The PDK used here is ASAP7 with modified .lib files: the timing, capacitance and power values were changed, while the .lef, .gds and wire RC files are unchanged. All results below are for the modified .lib, and differ from what the original PDK gives.

`config.mk`:
```
export PLATFORM = asap7
export DESIGN_NAME = poly_taps_loader
export DESIGN_NICKNAME = d
export VERILOG_FILES = /design/src/rtl/poly_taps_loader.sv
export SDC_FILE = /design/constraint.sdc
export NUM_CORES = 1
export LEC_CHECK = 0
export ABC_AREA = 0
export BUFFER_PORTS_ARGS = -buffer_cell BUFx4_ASAP7_75t_R
export CAP_MARGIN = 25
export CORE_ASPECT_RATIO = 1.4
export CORE_UTILIZATION = 55
export CORNER = TC
export DETAILED_ROUTE_END_ITERATION = 10
export HOLD_SLACK_MARGIN = 2.0
export PLACE_DENSITY = 0.73
export SLEW_MARGIN = 25
export SYNTH_ARGS = -nofsm -noshare
export SYNTH_HDL_FRONTEND = slang
export SYNTH_SLANG_ARGS = --single-unit
export TC_NLDM_LIB_FILES = /design/modified/asap7sc7p5t_AO_RVT_TT_nldm_211120.lib /design/modified/asap7sc7p5t_INVBUF_RVT_TT_nldm_220122.lib /design/modified/asap7sc7p5t_OA_RVT_TT_nldm_211120.lib /design/modified/asap7sc7p5t_SIMPLE_RVT_TT_nldm_211120.lib /design/modified/asap7sc7p5t_SEQ_RVT_TT_nldm_220123.lib
```
`constraint.sdc`:
```
# times in ps, capacitances in fF
create_clock -name clk -period 1260 [get_ports clk]
set_clock_uncertainty 10 [all_clocks]
set_input_delay 126 -clock clk [delete_from_list [all_inputs] [get_ports clk]]
set_output_delay 126 -clock clk [all_outputs]
set_load 5 [all_outputs]
```
`src/rtl/poly_taps_loader.sv`:
```
// poly_taps_loader
// Initiator of the polynomial estimator tap-programming stream. Holds a
// host-writable shadow bank of single-precision taps. On a load command it
// drops the estimator enable for two cycles, streams the taps in index order
// over valid/ready, then waits a bounded time for the estimator done flag.
module poly_taps_loader #(
    parameter int unsigned G_POLY_ORDER   = 5,
    parameter int unsigned G_DONE_TIMEOUT = 1024,
    localparam int unsigned C_FP_DWIDTH   = 32
) (
    input  logic                   clk,
    input  logic                   reset_n,
    input  logic                   cfg_wr_en,
    input  logic [7:0]             cfg_wr_addr,
    input  logic [C_FP_DWIDTH-1:0] cfg_wr_data,
    output logic                   cfg_wr_err,
    input  logic                   load_start,
    output logic                   busy,
    output logic                   load_ok,
    output logic                   load_err,
    output logic                   est_enable,
    output logic [C_FP_DWIDTH-1:0] taps_prog_dout,
    output logic                   taps_prog_dout_valid,
    input  logic                   taps_prog_dout_ready,
    input  logic                   taps_prog_done
);

    // Index width sized so every index value addresses a real bank slot;
    // slots at or above G_POLY_ORDER are never written and stay zero.
    localparam int unsigned C_IDX_W      = (G_POLY_ORDER > 1) ? $clog2(G_POLY_ORDER) : 1;
    localparam int unsigned C_BANK_DEPTH = 1 << C_IDX_W;
    localparam int unsigned C_TMO_W      = $clog2(G_DONE_TIMEOUT + 1);

    localparam logic [C_IDX_W-1:0] C_LAST_IDX = C_IDX_W'(G_POLY_ORDER - 1);
    localparam logic [C_TMO_W-1:0] C_TMO_LAST = C_TMO_W'(G_DONE_TIMEOUT - 1);
    localparam logic [7:0]         C_ORDER_8  = 8'(G_POLY_ORDER);
    // DISABLE lasts for (C_DIS_LOAD + 1) cycles.
    localparam logic [1:0]         C_DIS_LOAD = 2'd1;

    typedef enum logic [2:0] {
        ST_IDLE      = 3'd0,
        ST_DISABLE   = 3'd1,
        ST_STREAM    = 3'd2,
        ST_WAIT_DONE = 3'd3,
        ST_OK        = 3'd4,
        ST_ERR       = 3'd5
    } state_t;

    state_t                   state_r;
    state_t                   state_nxt_s;

    logic [C_FP_DWIDTH-1:0]   bank_r [C_BANK_DEPTH];

    logic [C_IDX_W-1:0]       idx_r;
    logic [C_IDX_W-1:0]       idx_nxt_s;
    logic [C_IDX_W-1:0]       idx_inc_s;
    logic [1:0]               dis_cnt_r;
    logic [1:0]               dis_cnt_nxt_s;
    logic [C_TMO_W-1:0]       tmo_cnt_r;
    logic [C_TMO_W-1:0]       tmo_cnt_nxt_s;

    logic                     busy_r;
    logic                     busy_nxt_s;
    logic                     ok_r;
    logic                     ok_nxt_s;
    logic                     err_r;
    logic                     err_nxt_s;
    logic                     en_r;
    logic                     en_nxt_s;
    logic                     valid_r;
    logic                     valid_nxt_s;
    logic [C_FP_DWIDTH-1:0]   dout_r;
    logic [C_FP_DWIDTH-1:0]   dout_nxt_s;
    logic                     wr_err_r;

    logic                     idle_like_s;
    logic                     start_s;
    logic                     xfer_s;
    logic                     wr_ok_s;

    // The bank is writable and a load may start only while no load is in flight.
    assign idle_like_s = (state_r == ST_IDLE) || (state_r == ST_OK) || (state_r == ST_ERR);
    assign start_s     = load_start && idle_like_s;
    assign xfer_s      = valid_r && taps_prog_dout_ready;
    assign wr_ok_s     = cfg_wr_en && idle_like_s && (cfg_wr_addr < C_ORDER_8);
    assign idx_inc_s   = idx_r + C_IDX_W'(1);

    assign cfg_wr_err           = wr_err_r;
    assign busy                 = busy_r;
    assign load_ok              = ok_r;
    assign load_err             = err_r;
    assign est_enable           = en_r;
    assign taps_prog_dout       = dout_r;
    assign taps_prog_dout_valid = valid_r;

    // Shadow bank update and one-cycle rejection pulse for refused writes.
    always_ff @(posedge clk or negedge reset_n) begin
        if (!reset_n) begin
            for (int i = 0; i < int'(C_BANK_DEPTH); i++) begin
                bank_r[i] <= {C_FP_DWIDTH{1'b0}};
            end
            wr_err_r <= 1'b0;
        end else begin
            if (wr_ok_s) begin
                bank_r[cfg_wr_addr[C_IDX_W-1:0]] <= cfg_wr_data;
            end
            wr_err_r <= cfg_wr_en && !wr_ok_s;
        end
    end

    // FSM state register.
    always_ff @(posedge clk or negedge reset_n) begin
        if (!reset_n) begin
            state_r <= ST_IDLE;
        end else begin
            state_r <= state_nxt_s;
        end
    end

    // FSM next-state decode.
    always_comb begin
        state_nxt_s = state_r;
        case (state_r)
            ST_IDLE, ST_OK, ST_ERR: begin
                if (start_s) begin
                    state_nxt_s = ST_DISABLE;
                end else begin
                    state_nxt_s = state_r;
                end
            end
            ST_DISABLE: begin
                if (dis_cnt_r == 2'd0) begin
                    state_nxt_s = ST_STREAM;
                end else begin
                    state_nxt_s = ST_DISABLE;
                end
            end
            ST_STREAM: begin
                if (xfer_s && (idx_r == C_LAST_IDX)) begin
                    state_nxt_s = ST_WAIT_DONE;
                end else begin
                    state_nxt_s = ST_STREAM;
                end
            end
            ST_WAIT_DONE: begin
                // Done wins over a timeout landing on the same cycle.
                if (taps_prog_done) begin
                    state_nxt_s = ST_OK;
                end else if (tmo_cnt_r == C_TMO_LAST) begin
                    state_nxt_s = ST_ERR;
                end else begin
                    state_nxt_s = ST_WAIT_DONE;
                end
            end
            default: begin
                state_nxt_s = ST_IDLE;
            end
        endcase
    end

    // FSM output decode: next values of the registered outputs and counters.
    always_comb begin
        idx_nxt_s     = idx_r;
        dis_cnt_nxt_s = dis_cnt_r;
        tmo_cnt_nxt_s = tmo_cnt_r;
        busy_nxt_s    = busy_r;
        ok_nxt_s      = ok_r;
        err_nxt_s     = err_r;
        en_nxt_s      = en_r;
        valid_nxt_s   = valid_r;
        dout_nxt_s    = dout_r;
        case (state_r)
            ST_IDLE, ST_OK, ST_ERR: begin
                if (start_s) begin
                    busy_nxt_s    = 1'b1;
                    ok_nxt_s      = 1'b0;
                    err_nxt_s     = 1'b0;
                    en_nxt_s      = 1'b0;
                    dis_cnt_nxt_s = C_DIS_LOAD;
                    idx_nxt_s     = {C_IDX_W{1'b0}};
                end else begin
                    busy_nxt_s    = 1'b0;
                end
            end
            ST_DISABLE: begin
                if (dis_cnt_r == 2'd0) begin
                    // Enable and first word appear together.
                    en_nxt_s    = 1'b1;
                    valid_nxt_s = 1'b1;
                    dout_nxt_s  = bank_r[0];
                end else begin
                    dis_cnt_nxt_s = dis_cnt_r - 2'd1;
                end
            end
            ST_STREAM: begin
                if (xfer_s) begin
                    if (idx_r == C_LAST_IDX) begin
                        valid_nxt_s   = 1'b0;
                        tmo_cnt_nxt_s = {C_TMO_W{1'b0}};
                    end else begin
                        idx_nxt_s  = idx_inc_s;
                        dout_nxt_s = bank_r[idx_inc_s];
                    end
                end else begin
                    // Word is held until the estimator accepts it.
                    valid_nxt_s = valid_r;
                end
            end
            ST_WAIT_DONE: begin
                if (taps_prog_done) begin
                    ok_nxt_s   = 1'b1;
                    busy_nxt_s = 1'b0;
                end else if (tmo_cnt_r == C_TMO_LAST) begin
                    err_nxt_s  = 1'b1;
                    busy_nxt_s = 1'b0;
                    en_nxt_s   = 1'b0;
                end else begin
                    tmo_cnt_nxt_s = tmo_cnt_r + C_TMO_W'(1);
                end
            end
            default: begin
                idx_nxt_s     = {C_IDX_W{1'b0}};
                dis_cnt_nxt_s = 2'd0;
                tmo_cnt_nxt_s = {C_TMO_W{1'b0}};
                busy_nxt_s    = 1'b0;
                ok_nxt_s      = 1'b0;
                err_nxt_s     = 1'b0;
                en_nxt_s      = 1'b0;
                valid_nxt_s   = 1'b0;
                dout_nxt_s    = {C_FP_DWIDTH{1'b0}};
            end
        endcase
    end

    // Registered outputs, tap index and the disable/timeout counters.
    always_ff @(posedge clk or negedge reset_n) begin
        if (!reset_n) begin
            idx_r     <= {C_IDX_W{1'b0}};
            dis_cnt_r <= 2'd0;
            tmo_cnt_r <= {C_TMO_W{1'b0}};
            busy_r    <= 1'b0;
            ok_r      <= 1'b0;
            err_r     <= 1'b0;
            en_r      <= 1'b0;
            valid_r   <= 1'b0;
            dout_r    <= {C_FP_DWIDTH{1'b0}};
        end else begin
            idx_r     <= idx_nxt_s;
            dis_cnt_r <= dis_cnt_nxt_s;
            tmo_cnt_r <= tmo_cnt_nxt_s;
            busy_r    <= busy_nxt_s;
            ok_r      <= ok_nxt_s;
            err_r     <= err_nxt_s;
            en_r      <= en_nxt_s;
            valid_r   <= valid_nxt_s;
            dout_r    <= dout_nxt_s;
        end
    end

endmodule

```
`asap7_excerpts/config.mk`:
```
# Some lines of asap7/config.mk
# A value set with ?= is a default, which the design's own settings replace.
export DONT_USE_CELLS          = *x1p*_ASAP7* *xp*_ASAP7*
export DONT_USE_CELLS          += SDF* ICG*
export PLACE_DENSITY ?= 0.60
export MIN_ROUTING_LAYER       ?= M2
export MIN_CLK_ROUTING_LAYER   ?= M4
export MAX_ROUTING_LAYER       ?= M7
```
`asap7_excerpts/tech.lef`:
```
# Some lines of asap7/lef/asap7_tech_1x_201209.lef
LAYER M1
  TYPE ROUTING ;
  DIRECTION VERTICAL ;
  PITCH 0.036 ;
  WIDTH 0.018 ;
END M1
LAYER M2
  TYPE ROUTING ;
  DIRECTION HORIZONTAL ;
  WIDTH 0.018 ;
  PITCH 0.045 0.036 ;
END M2
LAYER M3
  TYPE ROUTING ;
  DIRECTION VERTICAL ;
  PITCH 0.036 ;
  WIDTH 0.018 ;
END M3
LAYER M4
  TYPE ROUTING ;
  DIRECTION HORIZONTAL ;
  PITCH 0.048 ;
  WIDTH 0.024 ;
END M4
LAYER M5
  TYPE ROUTING ;
  DIRECTION VERTICAL ;
  PITCH 0.048 ;
  WIDTH 0.024 ;
END M5
LAYER M6
  TYPE ROUTING ;
  DIRECTION HORIZONTAL ;
  PITCH 0.064 ;
  WIDTH 0.032 ;
END M6
LAYER M7
  TYPE ROUTING ;
  DIRECTION VERTICAL ;
  PITCH 0.064 ;
  WIDTH 0.032 ;
  TYPE ROUTING ;
  DIRECTION VERTICAL ;
END M7
# Some lines of asap7/lef/asap7sc7p5t_28_R_1x_220121a.lef
SITE asap7sc7p5t
  CLASS CORE ;
  SIZE 0.054 BY 0.270 ;
END asap7sc7p5t
```
`asap7_excerpts/setRC.tcl`:
```
# Some lines of asap7/setRC.tcl
# Resistance in kohm and capacitance in fF, per um of wire. Final timing uses extracted values instead.
set_layer_rc -layer M2 -resistance 4.62311E-02 -capacitance 1.84542E-01
set_layer_rc -layer M3 -resistance 3.63251E-02 -capacitance 1.53955E-01
set_layer_rc -layer M4 -resistance 2.03083E-02 -capacitance 1.89434E-01
set_layer_rc -layer M5 -resistance 1.93005E-02 -capacitance 1.71593E-01
set_layer_rc -layer M6 -resistance 1.18619E-02 -capacitance 1.76146E-01
set_layer_rc -layer M7 -resistance 1.25311E-02 -capacitance 1.47030E-01
set_wire_rc -signal -resistance 3.23151E-02 -capacitance 1.73323E-01
set_wire_rc -clock -resistance 5.13971E-02 -capacitance 1.44549E-01
```
`asap7_excerpts/modified/cells.lib`:
```
/* Modified .lib (not the original ASAP7 values) */
/* An excerpt, not the whole library; the values are the modified ones that the flow read. Cells:
   for some kinds of gate, the type with the most instances after synthesis of the first run. It
   also covers part of the worst setup path after layout of the first run. Delay tables are given
   for some arcs of that path, cut to the rows and columns near its slews and loads. Of an arc's
   conditions, only those that set its delay on the path are kept. The other tables are samples, cut
   to their first index points. All files have the units and conditions of the first. Other cells,
   attributes and tables are omitted. */
/* /design/modified/asap7sc7p5t_AO_RVT_TT_nldm_211120.lib (modified) */
library (asap7sc7p5t_AO_RVT_TT_nldm_211120) {
  delay_model : table_lookup;
  capacitive_load_unit (1,ff);
  leakage_power_unit : "1pW";
  time_unit : "1ps";
  voltage_unit : "1V";
  nom_voltage : 0.7;
  lu_table_template (delay_template_7x7_x1) {
    variable_1 : input_net_transition;
    variable_2 : total_output_net_capacitance;
  }
  cell (AO21x1_ASAP7_75t_R) {
    area : 0.08748;
    leakage_power () {
      value : 78.8665;
    }
    pin (Y) {
      direction : output;
      function : "(A1 * A2) + (B)";
    }
    pin (A1) {
      direction : input;
      capacitance : 0.628308;
      rise_capacitance : 0.628308;
      fall_capacitance : 0.618651;
    }
    pin (A2) {
      direction : input;
      capacitance : 0.644123;
      rise_capacitance : 0.644123;
      fall_capacitance : 0.643659;
    }
    pin (B) {
      direction : input;
      capacitance : 0.644933;
      rise_capacitance : 0.637896;
      fall_capacitance : 0.644933;
    }
  }
  cell (AOI21x1_ASAP7_75t_R) {
    area : 0.11664;
    pin (Y) {
      direction : output;
      function : "(!A1 * !B) + (!A2 * !B)";
      timing () {
        related_pin : "B";
        timing_sense : negative_unate;
        timing_type : combinational;
        when : "(A1 * !A2)";
        cell_rise (delay_template_7x7_x1) {
          index_1 ("20, 40");
          index_2 ("0.36, 0.72");
          values ( \
            "22.1003, 25.1482", \
            "28.4555, 32.3973" \
          );
        }
      }
    }
    pin (A1) {
      direction : input;
      capacitance : 1.25715;
      rise_capacitance : 1.24168;
      fall_capacitance : 1.25715;
    }
    pin (A2) {
      direction : input;
      capacitance : 1.08852;
      rise_capacitance : 1.08852;
      fall_capacitance : 1.08759;
    }
    pin (B) {
      direction : input;
      capacitance : 1.28184;
      rise_capacitance : 1.28184;
      fall_capacitance : 1.27961;
    }
  }
}
/* /design/modified/asap7sc7p5t_INVBUF_RVT_TT_nldm_220122.lib (modified) */
library (asap7sc7p5t_INVBUF_RVT_TT_nldm_211120) {
  lu_table_template (delay_template_7x7_x1) {
    variable_1 : input_net_transition;
    variable_2 : total_output_net_capacitance;
  }
  cell (BUFx2_ASAP7_75t_R) {
    area : 0.0729;
    leakage_power () {
      value : 75.0343;
    }
    pin (Y) {
      direction : output;
      function : "A";
    }
    pin (A) {
      direction : input;
      capacitance : 0.577021;
      rise_capacitance : 0.577021;
      fall_capacitance : 0.576968;
    }
  }
  cell (BUFx3_ASAP7_75t_R) {
    area : 0.08748;
    pin (Y) {
      direction : output;
      function : "A";
      timing () {
        related_pin : "A";
        timing_sense : positive_unate;
        timing_type : combinational;
        cell_rise (delay_template_7x7_x1) {
          index_1 ("20, 40");
          index_2 ("23.04, 46.08");
          values ( \
            "74.6912, 120.199", \
            "82.8123, 128.103" \
          );
        }
      }
    }
    pin (A) {
      direction : input;
      capacitance : 0.679957;
      rise_capacitance : 0.679957;
      fall_capacitance : 0.679931;
    }
  }
  cell (INVx1_ASAP7_75t_R) {
    area : 0.04374;
    leakage_power () {
      value : 33.7648;
    }
    pin (Y) {
      direction : output;
      function : "!A";
      timing () {
        related_pin : "A";
        timing_sense : negative_unate;
        timing_type : combinational;
        cell_rise (delay_template_7x7_x1) {
          index_1 ("5, 10");
          index_2 ("0.72, 1.44, 2.88");
          values ( \
            "8.91022, 12.6952, 20.0924", \
            "11.2222, 14.9845, 22.3336" \
          );
        }
      }
    }
    pin (A) {
      direction : input;
      capacitance : 0.60133;
      rise_capacitance : 0.60133;
      fall_capacitance : 0.601058;
    }
  }
}
/* /design/modified/asap7sc7p5t_OA_RVT_TT_nldm_211120.lib (modified) */
library (asap7sc7p5t_OA_RVT_TT_nldm_211120) {
  lu_table_template (delay_template_7x7_x1) {
    variable_1 : input_net_transition;
    variable_2 : total_output_net_capacitance;
  }
  power_lut_template (power_template_7x7_x1) {
    variable_1 : input_transition_time;
    variable_2 : total_output_net_capacitance;
  }
  cell (OA211x2_ASAP7_75t_R) {
    area : 0.11664;
    pin (Y) {
      direction : output;
      function : "(A1 * B * C) + (A2 * B * C)";
      timing () {
        related_pin : "A2";
        timing_sense : positive_unate;
        timing_type : combinational;
        cell_fall (delay_template_7x7_x1) {
          index_1 ("160, 320");
          index_2 ("1.44, 2.88, 5.76");
          values ( \
            "114.407, 121.823, 133.295", \
            "150.959, 158.922, 171.482" \
          );
        }
      }
    }
    pin (A1) {
      direction : input;
      capacitance : 0.492973;
      rise_capacitance : 0.487954;
      fall_capacitance : 0.492973;
    }
    pin (A2) {
      direction : input;
      capacitance : 0.522077;
      rise_capacitance : 0.521818;
      fall_capacitance : 0.522077;
    }
    pin (B) {
      direction : input;
      capacitance : 0.39775;
      rise_capacitance : 0.39775;
      fall_capacitance : 0.391424;
    }
    pin (C) {
      direction : input;
      capacitance : 0.408499;
      rise_capacitance : 0.408499;
      fall_capacitance : 0.399815;
    }
  }
  cell (OA21x2_ASAP7_75t_R) {
    area : 0.10206;
    leakage_power () {
      value : 67.5724;
    }
    pin (Y) {
      direction : output;
      function : "(A1 * B) + (A2 * B)";
      internal_power () {
        related_pin : "B";
        when : "(!A1 * A2)";
        rise_power (power_template_7x7_x1) {
          index_1 ("5, 10, 20");
          index_2 ("1.44, 2.88");
          values ( \
            "0.145887, 0.152937", \
            "0.142777, 0.149614", \
            "0.139262, 0.142428" \
          );
        }
      }
    }
    pin (A1) {
      direction : input;
      capacitance : 0.560231;
      rise_capacitance : 0.552616;
      fall_capacitance : 0.560231;
    }
    pin (A2) {
      direction : input;
      capacitance : 0.59074;
      rise_capacitance : 0.589763;
      fall_capacitance : 0.59074;
    }
    pin (B) {
      direction : input;
      capacitance : 0.578381;
      rise_capacitance : 0.578381;
      fall_capacitance : 0.570762;
    }
  }
  cell (OA22x2_ASAP7_75t_R) {
    area : 0.1458;
    pin (Y) {
      direction : output;
      function : "(A1 * B1) + (A1 * B2) + (A2 * B1) + (A2 * B2)";
      timing () {
        related_pin : "A2";
        timing_sense : positive_unate;
        timing_type : combinational;
        when : "(!A1 * B1 * !B2)";
        cell_fall (delay_template_7x7_x1) {
          index_1 ("40, 80");
          index_2 ("23.04, 46.08");
          values ( \
            "124.171, 186.823", \
            "140.686, 203.334" \
          );
        }
      }
    }
    pin (A1) {
      direction : input;
      capacitance : 0.552707;
      rise_capacitance : 0.545983;
      fall_capacitance : 0.552707;
    }
    pin (A2) {
      direction : input;
      capacitance : 0.591722;
      rise_capacitance : 0.591722;
      fall_capacitance : 0.59113;
    }
    pin (B1) {
      direction : input;
      capacitance : 0.505154;
      rise_capacitance : 0.505073;
      fall_capacitance : 0.505154;
    }
    pin (B2) {
      direction : input;
      capacitance : 0.560206;
      rise_capacitance : 0.560206;
      fall_capacitance : 0.55334;
    }
  }
}
/* /design/modified/asap7sc7p5t_SIMPLE_RVT_TT_nldm_211120.lib (modified) */
library (asap7sc7p5t_SIMPLE_RVT_TT_nldm_211120) {
  lu_table_template (delay_template_7x7_x1) {
    variable_1 : input_net_transition;
    variable_2 : total_output_net_capacitance;
  }
  power_lut_template (power_template_7x7_x1) {
    variable_1 : input_transition_time;
    variable_2 : total_output_net_capacitance;
  }
  cell (AND2x2_ASAP7_75t_R) {
    area : 0.08748;
    leakage_power () {
      value : 101.854;
    }
    pin (Y) {
      direction : output;
      function : "(A * B)";
      timing () {
        related_pin : "A";
        timing_sense : positive_unate;
        timing_type : combinational;
        cell_rise (delay_template_7x7_x1) {
          index_1 ("5, 10, 20");
          index_2 ("1.44, 2.88, 5.76");
          values ( \
            "33.5529, 39.7401, 50.4896", \
            "35.6444, 41.8129, 52.6039", \
            "39.6306, 45.7885, 56.5519" \
          );
        }
      }
    }
    pin (A) {
      direction : input;
      capacitance : 0.483326;
      rise_capacitance : 0.483326;
      fall_capacitance : 0.470103;
    }
    pin (B) {
      direction : input;
      capacitance : 0.526322;
      rise_capacitance : 0.526025;
      fall_capacitance : 0.526322;
    }
  }
  cell (NAND2x1_ASAP7_75t_R) {
    area : 0.08748;
    leakage_power () {
      value : 45.6178;
    }
    pin (Y) {
      direction : output;
      function : "(!A) + (!B)";
      timing () {
        related_pin : "B";
        timing_sense : negative_unate;
        timing_type : combinational;
        cell_fall (delay_template_7x7_x1) {
          index_1 ("80, 160, 320");
          index_2 ("5.76, 11.52, 23.04");
          values ( \
            "68.0207, 99.2368, 150.793", \
            "88.9666, 130.285, 193.511", \
            "114.101, 171.588, 255.491" \
          );
        }
      }
      internal_power () {
        related_pin : "B";
        rise_power (power_template_7x7_x1) {
          index_1 ("5, 10");
          index_2 ("0.72, 1.44, 2.88");
          values ( \
            "0.197773, 0.20564, 0.212012", \
            "0.189992, 0.196156, 0.203286" \
          );
        }
      }
    }
    pin (A) {
      direction : input;
      capacitance : 1.14861;
      rise_capacitance : 1.14861;
      fall_capacitance : 1.10661;
    }
    pin (B) {
      direction : input;
      capacitance : 1.14878;
      rise_capacitance : 1.14706;
      fall_capacitance : 1.14878;
    }
  }
  cell (NOR2x1_ASAP7_75t_R) {
    area : 0.08748;
    leakage_power () {
      value : 30.3632;
    }
    pin (Y) {
      direction : output;
      function : "(!A * !B)";
      timing () {
        related_pin : "A";
        timing_sense : negative_unate;
        timing_type : combinational;
        cell_rise (delay_template_7x7_x1) {
          index_1 ("5, 10, 20");
          index_2 ("0.72, 1.44, 2.88");
          values ( \
            "12.06, 15.7057, 22.8878", \
            "14.0138, 17.6883, 24.9077", \
            "17.1159, 21.2047, 28.4629" \
          );
        }
      }
    }
    pin (A) {
      direction : input;
      capacitance : 0.901224;
      rise_capacitance : 0.867369;
      fall_capacitance : 0.901224;
    }
    pin (B) {
      direction : input;
      capacitance : 0.915462;
      rise_capacitance : 0.915462;
      fall_capacitance : 0.913239;
    }
  }
  cell (OR3x1_ASAP7_75t_R) {
    area : 0.08748;
    leakage_power () {
      value : 36.551;
    }
    pin (Y) {
      direction : output;
      function : "(A) + (B) + (C)";
      timing () {
        related_pin : "A";
        timing_sense : positive_unate;
        timing_type : combinational;
        cell_rise (delay_template_7x7_x1) {
          index_1 ("5, 10, 20");
          index_2 ("0.72, 1.44, 2.88");
          values ( \
            "16.3648, 20.1289, 27.2823", \
            "18.4259, 22.1829, 29.3476", \
            "21.9621, 25.7283, 32.9008" \
          );
        }
      }
    }
    pin (A) {
      direction : input;
      capacitance : 0.526443;
      rise_capacitance : 0.526443;
      fall_capacitance : 0.524577;
    }
    pin (B) {
      direction : input;
      capacitance : 0.492225;
      rise_capacitance : 0.482151;
      fall_capacitance : 0.492225;
    }
    pin (C) {
      direction : input;
      capacitance : 0.49248;
      rise_capacitance : 0.481466;
      fall_capacitance : 0.49248;
    }
  }
  cell (TIEHIx1_ASAP7_75t_R) {
    area : 0.04374;
    leakage_power () {
      value : 0.68393;
    }
    pin (H) {
      direction : output;
      function : "1";
    }
  }
  cell (XOR2x2_ASAP7_75t_R) {
    area : 0.16038;
    leakage_power () {
      value : 112.469;
    }
    pin (Y) {
      direction : output;
      function : "(A * !B) + (!A * B)";
      timing () {
        related_pin : "A";
        timing_sense : positive_unate;
        timing_type : combinational;
        when : "!B";
        cell_rise (delay_template_7x7_x1) {
          index_1 ("5, 10");
          index_2 ("1.44, 2.88, 5.76");
          values ( \
            "40.9872, 47.9385, 59.8518", \
            "43.1336, 50.0801, 61.9933" \
          );
        }
      }
    }
    pin (A) {
      direction : input;
      capacitance : 0.90242;
      rise_capacitance : 0.822364;
      fall_capacitance : 0.90242;
    }
    pin (B) {
      direction : input;
      capacitance : 0.95259;
      rise_capacitance : 0.95259;
      fall_capacitance : 0.94505;
    }
  }
}
/* /design/modified/asap7sc7p5t_SEQ_RVT_TT_nldm_220123.lib (modified) */
library (asap7sc7p5t_SEQ_RVT_TT_nldm_220123) {
  lu_table_template (delay_template_7x7) {
    variable_1 : input_net_transition;
    variable_2 : total_output_net_capacitance;
  }
  power_lut_template (passive_power_template_7x1) {
    variable_1 : input_transition_time;
  }
  cell (DFFASRHQNx1_ASAP7_75t_R) {
    area : 0.37908;
    leakage_power () {
      value : 112.536;
    }
    pin (QN) {
      direction : output;
      function : "IQN";
      timing () {
        related_pin : "CLK";
        timing_sense : non_unate;
        timing_type : rising_edge;
        cell_rise (delay_template_7x7) {
          index_1 ("20, 40");
          index_2 ("0.72, 1.44");
          values ( \
            "77.2216, 84.3486", \
            "84.8649, 91.9702" \
          );
        }
      }
    }
    pin (CLK) {
      direction : input;
      capacitance : 0.41198;
      rise_capacitance : 0.41198;
      fall_capacitance : 0.410375;
      internal_power () {
        when : "(!D * !RESETN * !SETN * !QN)";
        rise_power (passive_power_template_7x1) {
          index_1 ("5, 10, 20");
          values ( \
            "0.400521, 0.396162, 0.388842" \
          );
        }
      }
    }
    pin (D) {
      direction : input;
      capacitance : 0.499894;
      rise_capacitance : 0.499894;
      fall_capacitance : 0.497292;
    }
    pin (RESETN) {
      direction : input;
      capacitance : 0.658413;
      rise_capacitance : 0.658413;
      fall_capacitance : 0.656218;
    }
    pin (SETN) {
      direction : input;
      capacitance : 0.960711;
      rise_capacitance : 0.958744;
      fall_capacitance : 0.960711;
    }
    ff (IQN,IQNN) {
      clear : "!SETN";
      clocked_on : "CLK";
      next_state : "!D";
      preset : "!RESETN";
    }
  }
}
```
The following results are with the modified .lib, not the original.
Word level (Yosys, flattened, before mapping)
Cells that the tools add are included.
W data, S select, Z words.
{"block": "word_totals", "word_cells": 123, "register_bits": 313, "input_bits": 46, "out_inout_bits": 38}
{"block": "classes", "eq_ne": 18, "addsub": 3, "reduce_logical": 27, "bitwise_logic": 8, "magnitude_cmp": 4, "mux": 44}
{"operator": "$bwmux W256", "count": 1}
{"operator": "$mux W32", "count": 6}
{"operator": "$bmux W32 S3", "count": 1}
{"operator": "$demux W32 S3", "count": 1}
{"operator": "$pmux W32 S3", "count": 1}
{"operator": "$mux W11", "count": 4}
{"operator": "$pmux W11 S3", "count": 1}
{"operator": "$ne A2 B2 Y1 const B", "count": 10}
{"operator": "$mux W3", "count": 6}
{"operator": "$reduce_and A4 Y1", "count": 4}
{"operator": "$mux W1", "count": 12}
{"operator": "$pmux W1 S3", "count": 4}
{"operator": "$pmux W3 S4", "count": 1}
{"operator": "$add A11 B1 Y11 const B", "count": 1}
{"operator": "$eq A11 B10 Y1 const B", "count": 1}
{"operator": "$reduce_and A5 Y1", "count": 2}
{"operator": "$eq A3 B3 Y1 const B", "count": 3}
{"operator": "$pmux W3 S3", "count": 1}
{"operator": "$ge A4 B4 Y1 const B", "count": 2}
{"operator": "$lt A8 B3 Y1 const B", "count": 1}
{"operator": "$not A3 Y4", "count": 2}
{"operator": "$reduce_or A4 Y1", "count": 2}
{"operator": "$logic_and A1 B1 Y1", "count": 7}
{"operator": "$eq A3 B2 Y1 const B", "count": 2}
{"operator": "other kinds (17)", "count": 28}

Depth between registers and ports, before layout
Gate-level depths: netlist of the first run.
{"block": "depth", "ltp_word": 8, "ltp_mapped": 8, "ltp_nobuf": 5}

Worst setup path after synthesis of the first run
Ideal clock, no wire load.
{"block": "synth_path", "path_kind": "input to register", "start": "input port cfg_wr_addr[7]", "end": "register bank_r[227] in the netlist's numbering", "path_buffers": 2, "t_arrival_ps": 430.1, "slack_ps": 787.7, "path_stages": 7, "setup_time_ps": 32.2, "required_ps": 1217.8, "cell_sequence": "OR4x1 OR3x1 OR5x1 BUFx6f BUFx12f NAND2x1 OA21x2"}
{"block": "synth_via", "elab_chain_len": 2}
{"item": "start: declaration", "line": "14", "rtl": "input logic [7:0] cfg_wr_addr,"}
{"item": "$lt A8 B3 Y1", "line": "85", "rtl": "assign wr_ok_s = cfg_wr_en && idle_like_s && (cfg_wr_addr < C_ORDER_8);"}
{"item": "$logic_and A1 B1 Y1", "line": "85"}
{"item": "end signal: indexed assignment", "line": "100", "rtl": "bank_r[i] <= {C_FP_DWIDTH{1'b0}};"}
{"item": "end signal: indexed assignment", "line": "105", "rtl": "bank_r[cfg_wr_addr[C_IDX_W-1:0]] <= cfg_wr_data;"}
{"item": "end: declaration", "line": "52", "rtl": "logic [C_FP_DWIDTH-1:0] bank_r [C_BANK_DEPTH];"}
Every way passes these cells.
A chain may end at the register's enable or synchronous reset.

Worst setup path after layout of the first run
{"block": "layout_path", "start": "register idx_r[1]", "end": "register dout_r[31], in the netlist taps_prog_dout[31]"}
{"block": "layout_via", "elab_chain_len": 8, "word_cells_on_any_way": 11, "cone_classes": "add/sub (1); eq/ne (2); mux (6); bitwise (1); reduce/logical (1)"}
{"item": "start: declaration", "line": "54", "rtl": "logic [C_IDX_W-1:0] idx_r;"}
{"item": "start signal: assignment", "line": "238", "rtl": "idx_r <= {C_IDX_W{1'b0}};"}
{"item": "start signal: assignment", "line": "248", "rtl": "idx_r <= idx_nxt_s;"}
{"item": "$add A3 B1 Y3", "line": "86", "rtl": "assign idx_inc_s = idx_r + C_IDX_W'(1);"}
{"item": "$not A3 Y4 (not written as such)", "line": "202", "rtl": "dout_nxt_s = bank_r[idx_inc_s];"}
{"item": "$bmux W32 S3", "line": "202"}
{"item": "$mux W32 (not written as such) (2 in a row)", "line": "202"}
{"item": "$mux W32", "line": "197", "rtl": "if (idx_r == C_LAST_IDX) begin"}
{"item": "$mux W32", "line": "196", "rtl": "if (xfer_s) begin"}
{"item": "$pmux W32 S3", "line": "172", "rtl": "case (state_r)"}
{"item": "end signal: assignment", "line": "246", "rtl": "dout_r <= {C_FP_DWIDTH{1'b0}};"}
{"item": "end signal: assignment", "line": "256", "rtl": "dout_r <= dout_nxt_s;"}
{"item": "end: declaration", "line": "72", "rtl": "logic [C_FP_DWIDTH-1:0] dout_r;"}
Several ways; a longest one is shown, not always the timed one. The select of a mux whose other input is x is not followed.

Cells and area after synthesis of the first run, for the excerpt's cell types
{"lib_cell": "DFFASRHQNx1", "count": 217, "total_area_um2": 82.260}
{"lib_cell": "OA21x2", "count": 196, "total_area_um2": 20.004}
{"lib_cell": "NAND2x1", "count": 191, "total_area_um2": 16.709}
{"lib_cell": "INVx1", "count": 64, "total_area_um2": 2.799}
{"lib_cell": "AO21x1", "count": 58, "total_area_um2": 5.074}
{"lib_cell": "AND2x2", "count": 51, "total_area_um2": 4.461}
{"lib_cell": "BUFx2", "count": 31, "total_area_um2": 2.260}
{"lib_cell": "BUFx3", "count": 24, "total_area_um2": 2.100}
{"lib_cell": "OR3x1", "count": 24, "total_area_um2": 2.100}
{"lib_cell": "OA211x2", "count": 19, "total_area_um2": 2.216}
{"lib_cell": "OA22x2", "count": 14, "total_area_um2": 2.041}
{"lib_cell": "NOR2x1", "count": 10, "total_area_um2": 0.875}
{"lib_cell": "AOI21x1", "count": 6, "total_area_um2": 0.700}
{"lib_cell": "XOR2x2", "count": 1, "total_area_um2": 0.160}
{"lib_cell": "TIEHIx1", "count": 1, "total_area_um2": 0.044}
{"lib_cell": "types not in the excerpt (25)", "count": 163, "total_area_um2": 23.955}
{"lib_cell": "total", "count": 1070, "total_area_um2": 167.757}

Cell delays on the worst setup path of the routed design of the first run
Loads are pin plus wire capacitance. Wire resistance can move a delay away from a plain table lookup.
{"block": "layout_path_start", "path_kind": "register to register", "launch_clk_at_ps": 154.4}
{"lib_cell": "DFFASRHQNx1", "pins": "CLK to QN", "edge_in_out": "rise to rise", "input_wire_delay_ps": 0.0, "input_transition_ps": 24.4, "load_cap_fF": 0.79, "cell_delay_ps": 79.5, "t_out_ps": 233.9}
{"lib_cell": "BUFx3", "pins": "A to Y", "edge_in_out": "rise to rise", "input_wire_delay_ps": 0.1, "input_transition_ps": 26.5, "load_cap_fF": 41.94, "cell_delay_ps": 108.6, "t_out_ps": 342.5}
{"lib_cell": "NAND2x1", "pins": "B to Y", "edge_in_out": "rise to fall", "input_wire_delay_ps": 6.2, "input_transition_ps": 205.5, "load_cap_fF": 10.54, "cell_delay_ps": 132.9, "t_out_ps": 481.6}
{"lib_cell": "OA211x2", "pins": "A2 to Y", "edge_in_out": "fall to fall", "input_wire_delay_ps": 1.9, "input_transition_ps": 186.6, "load_cap_fF": 3.42, "cell_delay_ps": 130.0, "t_out_ps": 613.5}
{"lib_cell": "OA22x2", "pins": "A2 to Y", "edge_in_out": "fall to fall", "input_wire_delay_ps": 0.4, "input_transition_ps": 43.5, "load_cap_fF": 26.77, "cell_delay_ps": 132.0, "t_out_ps": 746.0}
{"lib_cell": "OA211x2", "pins": "C to Y", "edge_in_out": "fall to fall", "input_wire_delay_ps": 2.0, "input_transition_ps": 172.7, "load_cap_fF": 1.33, "cell_delay_ps": 148.1, "t_out_ps": 896.0}
{"lib_cell": "AOI21x1", "pins": "B to Y", "edge_in_out": "fall to rise", "input_wire_delay_ps": 0.1, "input_transition_ps": 33.3, "load_cap_fF": 0.55, "cell_delay_ps": 28.2, "t_out_ps": 924.3}
{"block": "layout_path_end", "t_arrival_ps": 924.4, "required_ps": 1372.7, "slack_ps": 448.3}

The following results are with the modified .lib, not the original.
==> flow_summary.yaml, run 1 <==
logic_synthesis:
  synth_ff_type: "DFFASRHQNx1"
  synth-seq-area-share_pct: 49.0
  synth_top_area_cell: "DFFASRHQNx1"
  yosysUniqueCellTypes: 40
  syn-cell-area_um2: 168
  yosys_warnings: 1
  synth_top_area_share_pct: 49.0
  ys_seq_elements: 217
  synthTopCellsByArea: "DFFASRHQNx1, OA21x2, NAND2x1, AO21x1, OAI22x1"
  netlist_instances: 1070
  ys_top_cells_by_count: "DFFASRHQNx1, OA21x2, NAND2x1"
  synth_most_common_cell: "DFFASRHQNx1"
  avgSynthCellArea_um2: 0.157
  synthArstFlopShare_pct: 100
outcome:
  outcome: "finished clean"
sta:
  slew_viol_final: 0
  tightest_slew_ps: 248
  post-route-min-period_ps: 812
  tns_ps: 0
  relSlewSlack_pct: 22.4
  holdWs_ps: 12.7
  setup_ws_ps: 448
  fmax_mhz: 1230
  finalSetupViolCount: 0
  fin_crit_sh_pct: 64.4
  hold_violations: 0
  rsz0062_at_grt: "false"
floorplanning:
  ioPinCount: 84
  start_util_pct: 55.7
  rows: 76
  coreArea_um2: 301
  dieArea_um2: 380
  die_h_um: 22.7
  die-width_um: 16.8
clock_tree:
  cts_tree: "built"
  ctsRootBufferMaster: "BUFx4"
  post-cts-setup-buffers: 0
  cts_buffers: 23
  numClockSinks: 217
  htreeDepth: 1
  insertion_delay_ps: 158
  clk_pin_slew_ps: 26
  clock_path_buffers: 3
final_layout:
  fillCellCount: 1596
  n_antenna_cell: 0
  area_growth_pct: 13.1
  drive_above_1_share_pct: 36.1
  nets: 1385
  layout.area.seq_um2: 82.3
  multiInputGateArea_um2: 72.0
worst_setup_path:
  cp_max_fo: 52
  cp-start-kind: "register"
  critPathCaptureType: "register"
  cp.arrival_ps: 924
  path_class: "register to register"
  max_stage_delay_ps: 148
  path_cells: "BUFx3 > NAND2x1 > OA211x2 > OA22x2 > OA211x2 > AOI21x1"
  cp_slowest_cell: "OA211x2"
  r2r_cells: 6
  crit_top_cell: "OA211x2"
  required_ps: 1373
global_route:
  grt_pass1_wl_um: 5320
  grt_max_degree: 114
  track_usage_pct: 10.7
  grt_pass1_vias: 10200
  gr-total-overflow: 0
placed_design:
  dpl_worst_slack_ps: 456
  gp_congestion: 0.564
  io_buffers: 83
  dp_hpwl_um: 2050
routing:
  drtAntennaViolNets: 0
  drcViolationCount: 0
  via_count: 11100
  routed_wl_um: 3390
  drtIter0Drc: 232
  viasPerCell: 7.38
  wire_per_inst_um: 2.25
  drt-pass1-iter-count: 4
power_and_ir_drop:
  ir_drop_v: 0.00149
  cellLeakagePower_uw: 0.0740
  powerDensity_nw_per_um2: 4630
worst_hold_path:
  min_delay_path_depth: 2
  worstHoldPathType: "input port to register"
job:
  maxCapViolCount: 0
==> metal layers <==
metal / routed length, um / GRT usage, %
M7: 0 / 0
M6: 0 / 0
M5: 79 / 1.99
M4: 324 / 2.27
M3: 1780 / 23.6
M2: 1200 / 24.3
==> layout by cell type (no fill, tap or decap), types with 19 or more instances in the layout <==
cell | synthesis | routed
DFFASRHQNx1 | 217 | 217
TIEHIx1 | 1 | 217
OA21x2 | 196 | 196
NAND2x1 | 191 | 191
BUFx4 | 1 | 85
INVx1 | 64 | 62
AO21x1 | 58 | 58
AND2x2 | 51 | 51
OAI22x1 | 32 | 32
BUFx8 | 0 | 26
OR3x1 | 24 | 24
AOI22x1 | 22 | 22
OA33x2 | 21 | 21
OA211x2 | 19 | 19
==> cell type report <==
cell class | count | share of cell area [%]
clock inverter | 3 | 0.115
inverter | 66 | 1.58
clock buffer | 38 | 2.96
tie | 217 | 5.00
multi-input combinational | 702 | 37.9
sequential | 217 | 43.3
tap | 152 | 2.34
timing repair buffer | 112 | 6.74
==> registers in the layout, indices dropped and copies added (netlist names) <==
signal,count
taps_prog_dout_valid,1
load_ok,1
state_r,3
est_enable,1
cfg_wr_err,1
taps_prog_dout,32
busy,1
idx_r,3
tmo_cnt_r,11
bank_r,160
load_err,1
dis_cnt_r,2
==> per-stage QoR <==
step | utilization [%] | cell area [um^2] | std cells | total power [uW]
after global placement | 60.1 | 181 | 1449 | 712
after CTS | 62.1 | 187 | 1493 | 874
after global routing | 63.0 | 190 | 1507 | 903
after floorplan | - | 177 | 1286 | 658
after detailed placement | 60.2 | 181 | 1451 | 717
final | 63.0 | 190 | 1507 | 879
==> worst max-delay path: cells and delay by family, from the launching register on <==
kind,cells,cell delay [ps]
and+or+nand+nor,1,133
AOI/OAI and AO/OA,4,438
DFF,1,80
buffers and inverters,1,109
==> where the power goes <==
part	switching (uW)	internal, uW	total, uW	leakage (uW)
logic	185	166	351	0.0531
clock network	67.8	96.9	165	0.00423
registers	30.0	333	363	0.0167
total	283	596	879	0.0740
==> path summary, 6_finish.rpt <==
path / slack, ps / endpoint / startpoint
hold / removal: 13 / bank_r[221] / cfg_wr_data[29]
hold reg to reg: 78 / load_ok / load_ok
min in group asynchronous: 26 / busy / reset_n
setup reg to reg: 448 / taps_prog_dout[31] / idx_r[1]
max in group asynchronous: 855 / bank_r[225] / reset_n
setup / recovery: 448 / taps_prog_dout[31] / idx_r[1]
==> cell families (layout without fill, tap and decap cells) <==
logic type	after synthesis	in the layout	share of synthesized area [%]
compound gates	387	387	25.9
xor+xnor	1	1	0.0956
buf+inv	150	219	8.03
flops	217	217	49.0
other cells	1	217	0.0261
simple gates	314	314	16.9
==> repair_timing <==
item | CTS | global route
resized for setup | 0 | 0
hold buffers | 1 | 3
hold endpoints to repair | 111 | 8
Note: power is estimated with default switching activity, not from simulation.
==> run 2, diff against run 1 <==
--- a/config.mk
+++ b/config.mk
@@ -5,7 +5,7 @@
 export SDC_FILE = /design/constraint.sdc
 export NUM_CORES = 1
 export LEC_CHECK = 0
-export ABC_AREA = 0
+export ABC_AREA = 1
 export BUFFER_PORTS_ARGS = -buffer_cell BUFx4_ASAP7_75t_R
 export CAP_MARGIN = 25
 export CORE_ASPECT_RATIO = 1.4
==> constraint.sdc (replaced) <==
# times in ps, capacitances in fF
create_clock -name clk -period 840 [get_ports clk]
set_clock_uncertainty 10 [all_clocks]
set_input_delay 84 -clock clk [delete_from_list [all_inputs] [get_ports clk]]
set_output_delay 84 -clock clk [all_outputs]
set_load 5 [all_outputs]
The following results are with the modified .lib, not the original.
==> run 2 against run 1 <==
Net effect: design area is 34% higher; clock-buffer cell count decreased by 18; hold slack better by 4.3 ps; synthesized cell count is 68% higher; synthesized area rose by 37%; register-to-register slack got worse by 280 ps; first-iteration DRC count shrank 5.6%; setup slack lost 280 ps; sequential share of layout area shrank 11 points; cell count increased by 50%; global-route usage is 0.28 points higher; via count up 31%.
==> flow_summary.yaml, run 2 <==
power_and_ir_drop:
  powerDensity_nw_per_um2: 5150
  power_uw: 1310
  cellLeakagePower_uw: 0.0769
  ir_drop_v: 0.00313
final_layout:
  nets: 2117
  drive_above_1_share_pct: 11.9
  layout_commonest_cell: "NOR2x1"
  max_flop_register: "bank_r"
  largest_register_ffs: 160
  layout.area.seq_um2: 82.3
  final_cell_mix: "NOR2x1, INVx1, DFFASRHQNx1, TIEHIx1, NOR3x1"
  fillCellCount: 2289
  multiInputGateArea_um2: 123
  n_antenna_cell: 0
  area_growth_pct: 10.2
worst_setup_path:
  cp-start-kind: "register"
  path_cells: "INVx2 > NOR2x2 > INVx4 > NAND2x2 > NOR2x2 > NAND2x2 > NOR3x2 > BUFx6f > BUFx6f > BUFx6f > NOR2x1 > NOR2x1"
  cp_slowest_cell: "DFFASRHQNx1"
  required_ps: 946
  crit_top_cell: "BUFx6f"
  critPathCaptureType: "register"
  cp_max_fo: 12
  crit_family: "simple AND/OR/NAND/NOR gates"
  reg2reg_from: "state_r[2]"
  cp.arrival_ps: 781
  path_buf_inv: 5
  max_stage_delay_ps: 104
  path_class: "register to register"
  crit_start: "state_r[2]"
placed_design:
  io_buffers: 83
  dp_hpwl_um: 2990
  dpl_worst_slack_ps: 135
  gp_congestion: 0.549
worst_hold_path:
  min_from: "load_start"
  worstHoldPathType: "input port to register"
sta:
  fmax_mhz: 1480
  rsz0062_at_grt: "false"
  finalSetupViolCount: 0
  post-route-min-period_ps: 675
  fin_crit_sh_pct: 80.4
  tns_ps: 0
  tightest_slew_ps: 227
  holdWs_ps: 17.0
  slew_viol_final: 0
  setup_ws_ps: 165
  hold_violations: 0
  relSlewSlack_pct: 28.9
floorplanning:
  rows: 89
  die-width_um: 19.3
  dieArea_um2: 505
  ioPinCount: 84
  die_h_um: 26.2
  start_util_pct: 55.6
  coreArea_um2: 414
routing:
  via_count: 14600
  drtAntennaViolNets: 0
  drtIter0Drc: 219
  routed_wl_um: 4510
  drcViolationCount: 0
  drt-pass1-iter-count: 4
  wire_per_inst_um: 2.00
  viasPerCell: 6.46
logic_synthesis:
  synth_ff_type: "DFFASRHQNx1"
  synth_top_area_share_pct: 35.8
  synth_top_area_cell: "DFFASRHQNx1"
  syn-cell-area_um2: 230
  synth_xor_area_share_pct: 0.0697
  synth-seq-area-share_pct: 35.8
  ys_seq_elements: 217
  yosysUniqueCellTypes: 30
  yosys_warnings: 1
  ys_top_cells_by_count: "NOR2x1, INVx1, DFFASRHQNx1"
  synth_most_common_cell: "NOR2x1"
  synth_comb_area_leader: "simple AND/OR/NAND/NOR gates"
  synth_compound_area_share_pct: 2.82
  synth-simple-area-share_pct: 50.6
  netlist_instances: 1800
  avgSynthCellArea_um2: 0.128
  synthArstFlopShare_pct: 100
  synthAdderAreaFrac_pct: 0
  synthTopCellsByArea: "DFFASRHQNx1, NOR2x1, NOR3x1, INVx1, NAND2x1"
global_route:
  use_m4_pct: 1.36
  grt.m3_usage_pct: 26.0
  grt_max_degree: 84
  m2_usage_pct: 23.9
  track_usage_pct: 11.0
  gr-total-overflow: 0
  grt_pass1_vias: 13500
  top_usage_layer: "M3"
  grt_pass1_wl_um: 7010
clock_tree:
  cts_buffers: 13
  clk_pin_slew_ps: 25
  clock_path_buffers: 3
  cts_tree: "built"
  htreeDepth: 1
  ctsRootBufferMaster: "BUFx8"
  numClockSinks: 217
  post-cts-setup-buffers: 0
  insertion_delay_ps: 129
job:
  maxCapViolCount: 0
outcome:
  outcome: "finished clean"
## run 2: report_power, final
part           total [uW]  leakage (uW)  internal, uW  switching (uW)
Clock                 231       0.00387           128             103
Sequential            449        0.0126           420            28.9
Combinational         626        0.0604           227             399
## run 2: per-layer routing
layer	up-vias	routed length (um)
M1	5625	-
M5	0	79
M4	78	421
M2	8124	1500
M6	0	0
M7	-	0
M3	742	2510
## run 2: layout make-up
type                       instances  area share [%]
clock buffer                      20            1.78
tap                              178            2.05
multi-input combinational       1212            48.5
sequential                       217            32.5
clock inverter                     1           0.127
inverter                         240            4.20
tie                              217            3.74
timing repair buffer             170            7.13
## run 2: logic make-up after synthesis
family                    after synthesis
and+or+nand+nor                      1154
xor gates and xnor gates                1
AOI/OAI and AO/OA                      57
other                                   1
buffers and inverters                 370
DFF                                   217
## run 2: metrics by stage
step                      instance area (um^2)  utilization, %  std cells
after global placement                     242            58.6       2179
after CTS                                  252            60.9       2248
after floorplan                            239               -       2016
after detailed placement                   244            59.0       2191
final                                      253            61.2       2255
after global routing                       253            61.2       2255
## run 2: repair_timing
item                                    CTS  global route
hold endpoints to repair                204             6
endpoints found under the setup margin    0             0
hold buffers                             36             1
## run 2: final timing paths
kind                                         to  slack, ps  cells past startpoint
hold reg to reg            taps_prog_dout_valid         75                      1
hold / removal                             busy         17                      4
setup / recovery                    bank_r[153]        165                     12
setup reg to reg                    bank_r[153]        165                     12
max in group asynchronous           bank_r[145]        650                      6
min in group asynchronous           bank_r[120]         33                      4
## run 2: worst register-to-register path, stage delays in order, from the launching register on
cell and delay [ps]:
DFFASRHQNx1 104, INVx2 26, NOR2x2 34, INVx4 22, NAND2x2 35, NOR2x2 50, NAND2x2 100, NOR3x2 79
BUFx6f 63, BUFx6f 45, BUFx6f 47, NOR2x1 29, NOR2x1 19
